===== config.mk =====
export PLATFORM = asap7
export DESIGN_NAME = fetch_controller
export DESIGN_NICKNAME = d
export VERILOG_FILES = /design/src/rtl/fetch_controller.sv
export SDC_FILE = /design/constraint.sdc
export NUM_CORES = 1
export LEC_CHECK = 0
export BUFFER_PORTS_ARGS = -buffer_cell BUFx2_ASAP7_75t_R
export CAP_MARGIN = 20
export CORE_MARGIN = 0.5
export CORE_UTILIZATION = 50
export CORNER = BC
export DETAILED_ROUTE_END_ITERATION = 7
export PLACE_DENSITY = 0.84
export REMOVE_ABC_BUFFERS = 1
export SYNTH_ARGS = -nofsm -noshare
export SYNTH_HDL_FRONTEND = slang
export SYNTH_SLANG_ARGS = --single-unit

===== constraint.sdc =====
# times in ps, capacitances in fF
create_clock -name clk -period 410 [get_ports clk]
set_input_delay 102.5 -clock clk [delete_from_list [all_inputs] [get_ports clk]]
set_output_delay 102.5 -clock clk [all_outputs]
set_load 1 [all_outputs]

===== src/rtl/fetch_controller.sv =====
// Fetch sequencer: drives the external program_counter's next value and runs the
// request/grant/response handshake to instruction memory, handing instructions to decode.
module fetch_controller #(
  parameter logic [31:0] RESET_VECTOR = 32'h0000_0000,
  parameter logic [31:0] TRAP_VECTOR  = 32'h0000_0100
) (
  input  logic        clk,
  input  logic        rst,
  input  logic [31:0] pc_cur,
  output logic [31:0] pc_next,
  output logic        imem_req,
  output logic [31:0] imem_addr,
  input  logic        imem_gnt,
  input  logic        imem_rvalid,
  input  logic [31:0] imem_rdata,
  output logic        instr_valid,
  output logic [31:0] instr,
  output logic [31:0] instr_pc,
  input  logic        stall,
  input  logic        redirect_valid,
  input  logic [31:0] redirect_target,
  input  logic        trap
);

  typedef enum logic [2:0] {
    IDLE  = 3'd0,
    REQ   = 3'd1,
    WAIT  = 3'd2,
    VALID = 3'd3,
    DRAIN = 3'd4
  } state_t;

  localparam logic [31:0] NOP = 32'h0000_0013;

  state_t      state_q, state_d;
  logic [31:0] instr_q, instr_d;
  logic [31:0] instr_pc_q, instr_pc_d;
  logic        flush;
  logic [31:0] target_aligned;

  assign flush          = trap | redirect_valid;
  assign target_aligned = {redirect_target[31:2], 2'b00};
  assign imem_addr      = pc_cur;
  assign instr          = instr_q;
  assign instr_pc       = instr_pc_q;

  always_ff @(posedge clk or negedge rst) begin
    if (!rst) begin
      state_q    <= IDLE;
      instr_q    <= NOP;
      instr_pc_q <= 32'h0000_0000;
    end else begin
      state_q    <= state_d;
      instr_q    <= instr_d;
      instr_pc_q <= instr_pc_d;
    end
  end

  // pc_next priority: trap, then redirect, then advance on accepted instruction, else hold.
  always_comb begin
    pc_next = pc_cur;
    if (!rst || state_q == IDLE) begin
      pc_next = RESET_VECTOR;
    end else if (trap) begin
      pc_next = TRAP_VECTOR;
    end else if (redirect_valid) begin
      pc_next = target_aligned;
    end else if (state_q == VALID && !stall) begin
      pc_next = pc_cur + 32'd4;
    end
  end

  always_comb begin
    state_d     = state_q;
    instr_d     = instr_q;
    instr_pc_d  = instr_pc_q;
    imem_req    = 1'b0;
    instr_valid = 1'b0;
    unique case (state_q)
      IDLE: state_d = REQ;
      REQ: begin
        imem_req = 1'b1;
        if (imem_gnt) state_d = flush ? DRAIN : WAIT;
      end
      WAIT: begin
        if (imem_rvalid) begin
          if (flush) begin
            state_d = REQ;
          end else begin
            instr_d    = imem_rdata;
            instr_pc_d = pc_cur;
            state_d    = VALID;
          end
        end else if (flush) begin
          state_d = DRAIN;
        end
      end
      VALID: begin
        instr_valid = 1'b1;
        if (flush || !stall) state_d = REQ;
      end
      DRAIN: begin
        // A granted response is still in flight; swallow it before re-requesting.
        if (imem_rvalid) state_d = REQ;
      end
      default: state_d = IDLE;
    endcase
  end

endmodule


### Word level (Yosys, flattened, before mapping)

Cells that the tools add are included.

| cells by class | value |
|---|---|
| muxes and demuxes | 14 |
| equal/unequal tests | 8 |
| reduce and logical (&&, ||, !) cells | 8 |
| bitwise logic cells | 2 |
| $add $sub $neg | 1 |

Operators by type and width:

| kind | count |
|---|---|
| 32-bit two-way mux | 4 |
| 32-bit by 3-bit adder with 32-bit output, second input constant | 1 |
| 3-bit two-way mux | 6 |
| 3-bit case mux with 5 select lines | 1 |
| 3-bit by 2-bit equality test with 1-bit output, second input constant | 2 |
| 2-bit != test, second input constant | 2 |
| 4-bit AND reduction | 1 |
| 3-bit by 1-bit equality test with 1-bit output, second input constant | 1 |
| 3-bit equality test, second input constant | 1 |
| 3-bit logical NOT | 1 |
| 3-bit != test, second input constant | 1 |
| 3-bit AND reduction | 1 |
| 1-bit logical NOT | 2 |
| 1-bit logical OR | 2 |
| 1-bit two-way mux | 2 |
| 2-bit two-way mux | 1 |
| 2-bit by 1-bit != test with 1-bit output, second input constant | 1 |
| 1-bit logical AND | 1 |
| 1-bit inverter | 1 |
| 1-bit bitwise OR | 1 |

| word-level totals | value |
|---|---|
| word-level logic and storage cells | 36 |
| register bits | 67 |

### Longest topological paths before layout

Gate-level depths: netlist of the first run.

| depth | value |
|---|---|
| depth in word-level cells | 6 |
| gate-level depth with buffers | 8 |
| depth with buffers taken out | 5 |

### Worst setup path after synthesis of the first run

OpenSTA, ideal clock, no wires.

| timing path | value |
|---|---|
| kind | input to output |
| start point | input port pc_cur[9] |
| end point | output port pc_next[29] |
| data required time | 307.5 ps |
| path slack | 75.4 ps |
| stages on the path | 6 |
| path buffers | 1 |
| arrival time | 232.1 ps |
| cell sequence | AND3x4 > AND4x2 > BUFx6f > AND4x2 > XOR2x1 > OA21x2 |

| on the way | value |
|---|---|
| longest elaborated chain between the ends | 5 |

Ends and longest elaborated chain:

| item | line | text |
|---|---|---|
| start, declared | 9 | `input logic [31:0] pc_cur,` |
| 32-bit by 3-bit adder with 32-bit output | 69 | `pc_next = pc_cur + 32'd4;` |
| 32-bit two-way mux | 68 | `end else if (state_q == VALID && !stall) begin` |
| 32-bit two-way mux | 66 | `end else if (redirect_valid) begin` |
| 32-bit two-way mux | 64 | `end else if (trap) begin` |
| 32-bit two-way mux | 62 | `if (!rst \|\| state_q == IDLE) begin` |
| end, declared | 10 | `output logic [31:0] pc_next,` |

No other way between the ends.

### Worst setup path in the final report of the first run

| timing path | value |
|---|---|
| start point | input port pc_cur[7] |
| end point | output port pc_next[24] |

The elaborated chain is that of the path after synthesis.

==> results of run 1 <==
[cell families (layout without fill, tap and decap cells)]
group | count (synthesis) | in the layout | share of synthesized area (%)
compound gates | 126 | 126 | 18.92
other cells | 1 | 67 | 0.06772
fa+ha+maj | 1 | 1 | 0.2032
simple gates | 148 | 148 | 21.67
buf+inv | 131 | 324 | 12.53
xor+xnor | 28 | 28 | 7.291
flops | 67 | 67 | 39.32
[layout by cell type, fill, tap and decap left out, types with 13 or more instances in the layout]
master / n
OA21x2: 45
TIEHIx1: 67
DFFASRHQNx1: 67
INVx1: 70
AND3x1: 23
AND4x1: 13
BUFx2: 230
XOR2x1: 15
NOR2x1: 66
AO21x1: 68
[flip-flops by register name, indices dropped and copies added, names as in the netlist]
signal	cells
state_q	3
instr	32
instr_pc	32
[worst max path at each step]
stage                    start  cells after the start  slack (ps)     endpoint
finish               pc_cur[7]                      7          24  pc_next[24]
global route        state_q[0]                      7          17  pc_next[14]
CTS                      stall                      8          24  pc_next[14]
detailed placement       stall                      8          25  pc_next[14]
global placement         stall                      8          26   pc_next[9]
floorplan                 trap                      5        -101     instr[0]
[area by class of cell]
class / count / area [sq um]
clock buffer: 14 / 2.085
tie: 67 / 2.931
inverter: 71 / 3.120
tap: 82 / 2.391
fill: 685 / 40.10
clock inverter: 1 / 0.1021
multi-input combinational: 303 / 31.17
sequential: 67 / 25.40
timing repair buffer: 238 / 17.64
[cell usage after synthesis, drive strengths merged]
cell	count
INV	71
AO21	68
DFFASRHQN	67
NOR2	67
BUF	60
OA21	45
AND3	26
XOR2	22
AND4	18
AND5	12
AND2	11
NAND2	8
OA211	8
XNOR2	6
OR2	5
AO32	2
AOI211	1
AOI21	1
MAJ	1
OA31	1
OR3	1
TIEHI	1
[per-stage QoR]
step | total power [mW] | util [%] | setup slack, ps | std cells | hold slack (ps)
final | 1.229 | 67.91 | 23.56 | 843 | 53.36
after global routing | 1.273 | 67.91 | 16.51 | 843 | 53.50
after CTS | 1.234 | 67.91 | 24.42 | 843 | 53.44
after detailed placement | 1.012 | 66.16 | 24.93 | 828 | 53.02
after global placement | 1.002 | 66.16 | 26.20 | 828 | 52.47
after floorplan | 0.8060 | - | -101.5 | 508 | 51.64
[routing by layer]
layer  GRT usage (%)  vias to the layer above
M7                 0                        -
M6                 0                        0
M5             4.030                        0
M4             4.690                      118
M3             23.09                      508
M2             27.93                     2817
M1                 -                     2037
[worst min-delay path, delay by kind of cell, from the launching register on]
kind | cells | cell delay (ps)
AO/OA/AOI/OAI | 1 | 13
flip-flops | 1 | 43
AND/OR/NAND/NOR | 1 | 10
[power breakdown]
part | leakage [nW] | switching (mW) | total (mW) | internal (mW)
clock network | 1.91 | 0.0888 | 0.225 | 0.136
registers | 8.56 | 0.0853 | 0.500 | 0.415
logic | 41.1 | 0.209 | 0.504 | 0.296
==> flow_summary.json, run 1 <==
{
  "grt_pass1_wl_microns": 2371,
  "peakVddDrop_mv": 9.128,
  "dr_wl_m3_microns": 692,
  "synth_seq_area_share_pct": 39.32,
  "syn_inst": 502,
  "status": "complete, no violations",
  "synth.distinct_cells": 32,
  "path_buf_inv": 2,
  "required_ps": 308,
  "drcViolationCount": 0,
  "drtIter0Drc": 96,
  "routabilityCongestion": 0.5648,
  "cpPeakStageDelay_ps": 44,
  "cts_tree": "built",
  "min_period_ps": 386.4,
  "postCtsSetupBuffers": 0,
  "dr_wl_m4_microns": 239,
  "cap_violations": 0,
  "grt_usage_pct": 12.04,
  "finalMaxSlewViolations": 0,
  "ys_warn_count": 1,
  "n_antenna_cell": 0,
  "reg2reg_to": "instr_pc[9]",
  "viasPerCell": 6.501,
  "finalSetupViolations": 0,
  "cts.reportedPaths.clkPinSlew_ps": 16,
  "worst_setup_path_end_kind": "output pin",
  "r2r_start": "state_q[1]",
  "ctsResizeCount": 0,
  "core_sq_um": 124.9,
  "finalHoldViolCount": 0,
  "grt_max_degree": 61,
  "cts-root-buf": "BUFx4",
  "leakage_nw": 51.58,
  "die_area_sq_um": 152.9,
  "ys_top_cells_by_area": "DFFASRHQNx1 39%, AO21x1 9.2%, NOR2x1 8.9%, OA21x2 7.1%, BUFx2 4.9%",
  "path_delay_family": "simple AND/OR/NAND/NOR gates",
  "avgSynthCellArea_sq_um": 0.1287,
  "critPathKind": "in2out",
  "holdPathEnd": "instr_pc[1]",
  "top_layer_used": "M5",
  "syn_to_final_growth_pct": 31.36,
  "io_pins": 233,
  "fmaxAchievable_mhz": 2588,
  "synth_seq_cells": 67,
  "dr.pass1.iters": 4,
  "chipWidth_microns": 12.37,
  "cp.arrival_ps": 284,
  "clk_latency_ps": 46,
  "clock_path_buffers": 2,
  "ant_nets": 0,
  "final_area_sq_um": 84.84,
  "r2r_setup_slack_ps": 164,
  "nets": 860,
  "drt_wl_total_microns": 1519,
  "power.density_nw_per_um2": 14490,
  "clock_skew_ps": 2.956,
  "relSlewSlack_pct": 51.76,
  "netlist.area_leader.share_pct": 39.32,
  "num_rows": 41,
  "hold_path_class": "reg2reg",
  "post-dp-hpwl_microns": 1188,
  "gr-total-overflow": 0,
  "start_kind": "primary input",
  "rsz0062_at_grt": "false",
  "syn_area_sq_um": 64.59,
  "path_max_fanout": 16,
  "worst_slew_pin_slew_ps": 154.4,
  "placed_area_sq_um": 82.65,
  "routed-via-count": 5480,
  "drive_gt1_share_pct": 45.73,
  "htreeDepth": 3,
  "port-buffer-count": 230,
  "synth_top_cell_by_area": "DFFASRHQNx1",
  "cpMaxStageDelayCell": "AND4x2",
  "start_util_pct": 51.70,
  "worstHoldStart": "instr_pc[1]",
  "crit_top_cell": "BUFx2",
  "cts_sinks": 67,
  "worstPathCellList": "BUFx2 -> AND3x4 -> AND4x2 -> AND5x1 -> XOR2x2 -> OA21x2 -> BUFx2",
  "worstHoldPathCells": 2,
  "cts_made_buffers": 9,
  "period_share_pct": 94.25,
  "reg2reg_depth": 6,
  "m2_length_microns": 506,
  "finalSetupTns_ps": 0,
  "die_height_microns": 12.37,
  "post_drt_wl_per_cell_microns": 1.802,
  "grt_pass1_vias": 5227,
  "hold_buffers": 0
}
Note: power is estimated with default switching activity, not from simulation.
==> run 2, diff against run 1 <==
- RECOVER_POWER: unset -> 100
- SLEW_MARGIN: unset -> 0
==> flow_summary.json, run 2 (same netlist as run 1, synthesis figures left out) <==
{
  "reg2reg_depth": 6,
  "routed-via-count": 5496,
  "rsz0062_at_grt": "false",
  "cts.reportedPaths.clkPinSlew_ps": 16,
  "cpMaxStageDelayCell": "AND4x2",
  "path_buf_inv": 2,
  "worstPathCellList": "BUFx2 -> AND3x1 -> AND4x2 -> AND5x1 -> XOR2x2 -> OA21x2 -> BUFx2",
  "cpPeakStageDelay_ps": 46,
  "cts-root-buf": "BUFx4",
  "finalMaxSlewViolations": 0,
  "htreeDepth": 3,
  "path_delay_family": "simple AND/OR/NAND/NOR gates",
  "cts_tree": "built",
  "chipWidth_microns": 12.37,
  "postCtsSetupBuffers": 0,
  "fill_cells": 692,
  "hold_path_class": "reg2reg",
  "nets": 860,
  "seqCellArea_sq_um": 25.40,
  "grt_pass1_wl_microns": 2371,
  "leakage_nw": 51.14,
  "port-buffer-count": 230,
  "fmaxAchievable_mhz": 2539,
  "dr.pass1.iters": 4,
  "start_util_pct": 51.70,
  "worst_setup_path_end_kind": "output pin",
  "ant_nets": 0,
  "dr_wl_m4_microns": 239,
  "die_area_sq_um": 152.9,
  "grt_usage_pct": 12.04,
  "finalHoldViolCount": 0,
  "worstHoldPathCells": 2,
  "drt_wl_total_microns": 1514,
  "drtIter0Drc": 91,
  "start_kind": "primary input",
  "post_drt_wl_per_cell_microns": 1.796,
  "peakVddDrop_mv": 9.126,
  "routabilityCongestion": 0.5648,
  "final_common_cell": "BUFx2",
  "cp.arrival_ps": 291,
  "required_ps": 308,
  "worst_slew_pin_slew_ps": 210.2,
  "post-dp-hpwl_microns": 1188,
  "critPathKind": "in2out",
  "viasPerCell": 6.520,
  "die_height_microns": 12.37,
  "place_ws_ps": 24.93,
  "crit_top_cell": "BUFx2",
  "io_pins": 233,
  "cts_sinks": 67,
  "clock_skew_ps": 2.802,
  "ctsResizeCount": 0,
  "path_max_fanout": 16,
  "reg2reg_to": "instr[4]",
  "grt_max_degree": 61,
  "holdPathEnd": "instr_pc[1]",
  "finalSetupViolations": 0,
  "gr-total-overflow": 0,
  "drive_gt1_share_pct": 45.47,
  "cap_violations": 0,
  "cts_made_buffers": 9,
  "period_share_pct": 96.06,
  "core_sq_um": 124.9,
  "m2_length_microns": 504,
  "n_antenna_cell": 0,
  "drcViolationCount": 0,
  "multi_input_comb_area_sq_um": 30.94,
  "min_period_ps": 393.8,
  "finish.utilization_pct": 67.62,
  "syn_to_final_growth_pct": 30.79,
  "r2r_start": "state_q[1]",
  "num_rows": 41,
  "grt_pass1_vias": 5227,
  "setup_ws_ps": 16.17,
  "power.density_nw_per_um2": 14540,
  "worstHoldStart": "instr_pc[1]",
  "clk_latency_ps": 46,
  "hold_buffers": 0,
  "status": "complete, no violations",
  "r2r_setup_slack_ps": 78,
  "dr_wl_m3_microns": 689,
  "most-common-layout-cells": "235 x BUFx2, 70 x INVx1, 68 x AO21x1, 67 x DFFASRHQNx1, 67 x TIEHIx1",
  "clock_path_buffers": 2,
  "relSlewSlack_pct": 34.31
}
-- run 2: cell count changes in the layout (fill, tap and decap cells not counted) --
cell	change
AND3x4	-2
BUFx2	+5
AND3x1	+2
BUFx6f	-1
BUFx3	-4
-- run 2: worst max path at each step --
stage / from / end / slack, ps / cells after the start
3_5_place_dp: stall / pc_next[14] / 25 / 8
3_3_place_gp: stall / pc_next[9] / 26 / 8
6_report: pc_cur[7] / pc_next[24] / 16 / 7
4_1_cts: stall / pc_next[14] / 24 / 8
5_1_grt: state_q[0] / pc_next[14] / 12 / 7
2_1_floorplan: trap / instr[0] / -101 / 5
-- run 2: tightest hold or removal path, stage by stage, from the launching register on --
cell and delay [ps]:
DFFASRHQNx1 43, NOR2x1 10, AO21x1 13
-- run 2: routing by layer --
metal	vias to the layer above	global-route usage [%]	share of wire [%]
M1	2038	-	-
M2	2837	27.93	33
M3	504	23.09	46
M4	117	4.690	16
M5	0	4.030	5.3
M6	0	0	0
M7	-	0	0
-- run 2: stage by stage --
step | hold slack [ps] | cells | area, sq um | TNS (ps) | power, mW
floorplan | 51.64 | 508 | 62.50 | -6495 | 0.8060
global placement | 52.47 | 828 | 82.65 | 0 | 1.002
detailed placement | 53.02 | 828 | 82.65 | 0 | 1.012
CTS | 53.44 | 843 | 84.84 | 0 | 1.234
global route | 53.37 | 843 | 84.48 | 0 | 1.272
finish | 53.40 | 843 | 84.48 | 0 | 1.228
-- run 2: where the power goes --
group,internal [mW],switching [mW],leakage (nW)
clock,0.136,0.0885,1.91
sequential,0.415,0.0850,8.56
combinational,0.295,0.208,40.7
-- run 2: cell type report --
class	instances	area share [%]
clock inverter	1	0.1208
clock buffer	14	2.468
tap	82	2.831
sequential	67	30.07
timing repair buffer	238	20.73
tie	67	3.469
inverter	71	3.693
multi-input combinational	303	36.62
==> run 3, diff against run 2 <==
- ABC_AREA: unset -> 1
- PLACE_DENSITY: 0.84 -> 0.82
==> flow_summary.json, run 3 <==
{
  "most-common-layout-cells": "235 x BUFx2, 120 x INVx1, 100 x AO21x1, 77 x AND3x1",
  "finalHoldViolCount": 0,
  "finish.utilization_pct": 64.67,
  "min_period_ps": 389.0,
  "chipWidth_microns": 13.12,
  "num_rows": 44,
  "netlist.area_leader.share_pct": 34.58,
  "viasPerCell": 6.355,
  "relSlewSlack_pct": 27.08,
  "ant_nets": 0,
  "seqCellArea_sq_um": 25.40,
  "n_antenna_cell": 0,
  "cpMaxStageDelayCell": "NAND2x1",
  "synth_top_cell_by_area": "DFFASRHQNx1",
  "required_ps": 308,
  "syn_to_final_growth_pct": 25.97,
  "rsz0062_at_grt": "false",
  "multi_input_comb_area_sq_um": 36.99,
  "status": "complete, no violations",
  "postCtsSetupBuffers": 0,
  "synth_flop_cell": "DFFASRHQNx1",
  "synth-xor-area-share_pct": 4.427,
  "finalMaxSlewViolations": 0,
  "die_area_sq_um": 172.1,
  "routed-via-count": 6145,
  "peakVddDrop_mv": 2.857,
  "worst_setup_path_end_kind": "output pin",
  "period_share_pct": 94.87,
  "fill_cells": 896,
  "die_height_microns": 13.12,
  "synth-compound-area-share_pct": 19.10,
  "clock_skew_ps": 3.276,
  "cts.reportedPaths.clkPinSlew_ps": 19,
  "timing.hold.ws_ps": 46.91,
  "final_cells": 967,
  "synth_fa_ha_area_share_pct": 0,
  "cap_violations": 0,
  "clk_latency_ps": 47,
  "path_max_fanout": 5,
  "grt_pass1_wl_microns": 2769,
  "drive_gt1_share_pct": 33.90,
  "routabilityCongestion": 0.5953,
  "ctsResizeCount": 0,
  "power.density_nw_per_um2": 10700,
  "nets": 977,
  "port-buffer-count": 230,
  "leakage_nw": 47.90,
  "synth_seq_area_share_pct": 34.58,
  "yosys.area_share.simple_pct": 27.08,
  "cts_made_buffers": 9,
  "total_power_mw": 0.9901,
  "avgSynthCellArea_sq_um": 0.1179,
  "grt_max_degree": 66,
  "final_common_cell": "BUFx2",
  "worst_slew_pin_slew_ps": 233.3,
  "hold_buffers": 0,
  "hold_path_class": "in2async",
  "dr.pass1.iters": 4,
  "synth_seq_cells": 67,
  "synth_common_cells": "115 x INVx1, 100 x AO21x1, 77 x AND3x1",
  "gr-total-overflow": 0,
  "critPathKind": "in2out",
  "start_kind": "primary input",
  "core_sq_um": 143.1,
  "finalSetupViolations": 0,
  "synth_comb_area_leader": "simple AND/OR/NAND/NOR gates",
  "syn_inst": 623,
  "cts_sinks": 67,
  "io_pins": 233,
  "post_drt_wl_per_cell_microns": 1.797,
  "finalSetupTns_ps": 0,
  "cts_tree": "built",
  "cp.arrival_ps": 286,
  "worstPathCellList": "BUFx2 -> NAND2x1 -> INVx1 -> NAND3x2 -> NOR2x1 -> NAND2x1 -> INVx1 -> NAND3x1 -> AOI21x1 -> BUFx2",
  "start_util_pct": 51.33,
  "drtIter0Drc": 97,
  "syn_area_sq_um": 73.44,
  "fmaxAchievable_mhz": 2571,
  "ys_warn_count": 1,
  "ys_top_cells_by_area": "DFFASRHQNx1 35%, AO21x1 12%, AND3x1 9.2%, INVx1 6.8%, AOI21x1 5.9%",
  "dp.cells": 951,
  "synth.most_common_cell": "INVx1",
  "clock_path_buffers": 2,
  "synth.distinct_cells": 32,
  "drcViolationCount": 0,
  "grt_pass1_vias": 5897,
  "async_reset_ff_share_pct": 100.0,
  "htreeDepth": 3,
  "cpPeakStageDelay_ps": 25,
  "grt_usage_pct": 12.32,
  "cts-root-buf": "BUFx4",
  "post-dp-hpwl_microns": 1312,
  "drt_wl_total_microns": 1738
}
-- run 3: changes by cell type in the layout (fill, tap and decap cells not counted), sizes merged, moves of 15 or more --
cell	delta
OA21	-39
NAND3	+16
NOR2	-30
AOI21	+36
AO21	+32
NAND2	+40
AND3	+51
INV	+55
AND4	-15
-- run 3: critical path, delay by kind of cell --
kind / cells / cell delay, ps
simple gates: 5 / 101
buf+inv: 4 / 70
compound gates: 1 / 9
-- run 3: final timing paths --
path | from | end | slack [ps] | cells after the start
max | pc_cur[2] | pc_next[21] | 21 | 10
max in group asynchronous | rst | instr[4] | 199 | 2
max reg2reg | state_q[2] | instr_pc[26] | 140 | 7
min reg2reg | instr_pc[0] | instr_pc[0] | 48 | 2
min in group clk | instr_pc[0] | instr_pc[0] | 48 | 2
min | rst | instr_pc[31] | 47 | 1
-- run 3: cells by family (layout without fill, tap and decap cells) --
kind of cell	after synthesis	in the layout
AOI/OAI and AO/OA	146	146
buffers and inverters	187	377
and+or+nand+nor	202	202
xor gates and xnor gates	20	20
other	1	67
DFF	67	67
-- run 3: cell type report --
class | instances | share of cell area, %
multi-input cells | 368 | 39.98
flip-flops and latches | 67 | 27.45
repair buffers | 238 | 18.80
inverters | 123 | 5.863
tie cells | 67 | 3.168
well taps | 88 | 2.774
clock buffers | 12 | 1.560
clock inverters | 4 | 0.3940
-- run 3: metal layers --
layer | vias to the layer above | track usage (%) | wire length (microns)
M6 | 0 | 0 | 0
M7 | - | 0 | 0
M3 | 477 | 23.99 | 818
M5 | 0 | 5.136 | 100
M4 | 160 | 2.891 | 189
M1 | 2366 | - | -
M2 | 3142 | 28.37 | 629
-- run 3: power breakdown --
part	switching, mW	internal [mW]	total [mW]
clock network	0.0974	0.0917	0.189
logic	0.224	0.222	0.446
registers	0.0312	0.323	0.355
-- run 3: stage by stage --
stage | setup WS, ps | instance area, sq um
after floorplan | 50.98 | 70.99
after global placement | 35.99 | 91.14
after detailed placement | 33.17 | 91.14
after CTS | 33.05 | 92.95
after global routing | 13.46 | 92.51
final | 21.05 | 92.51
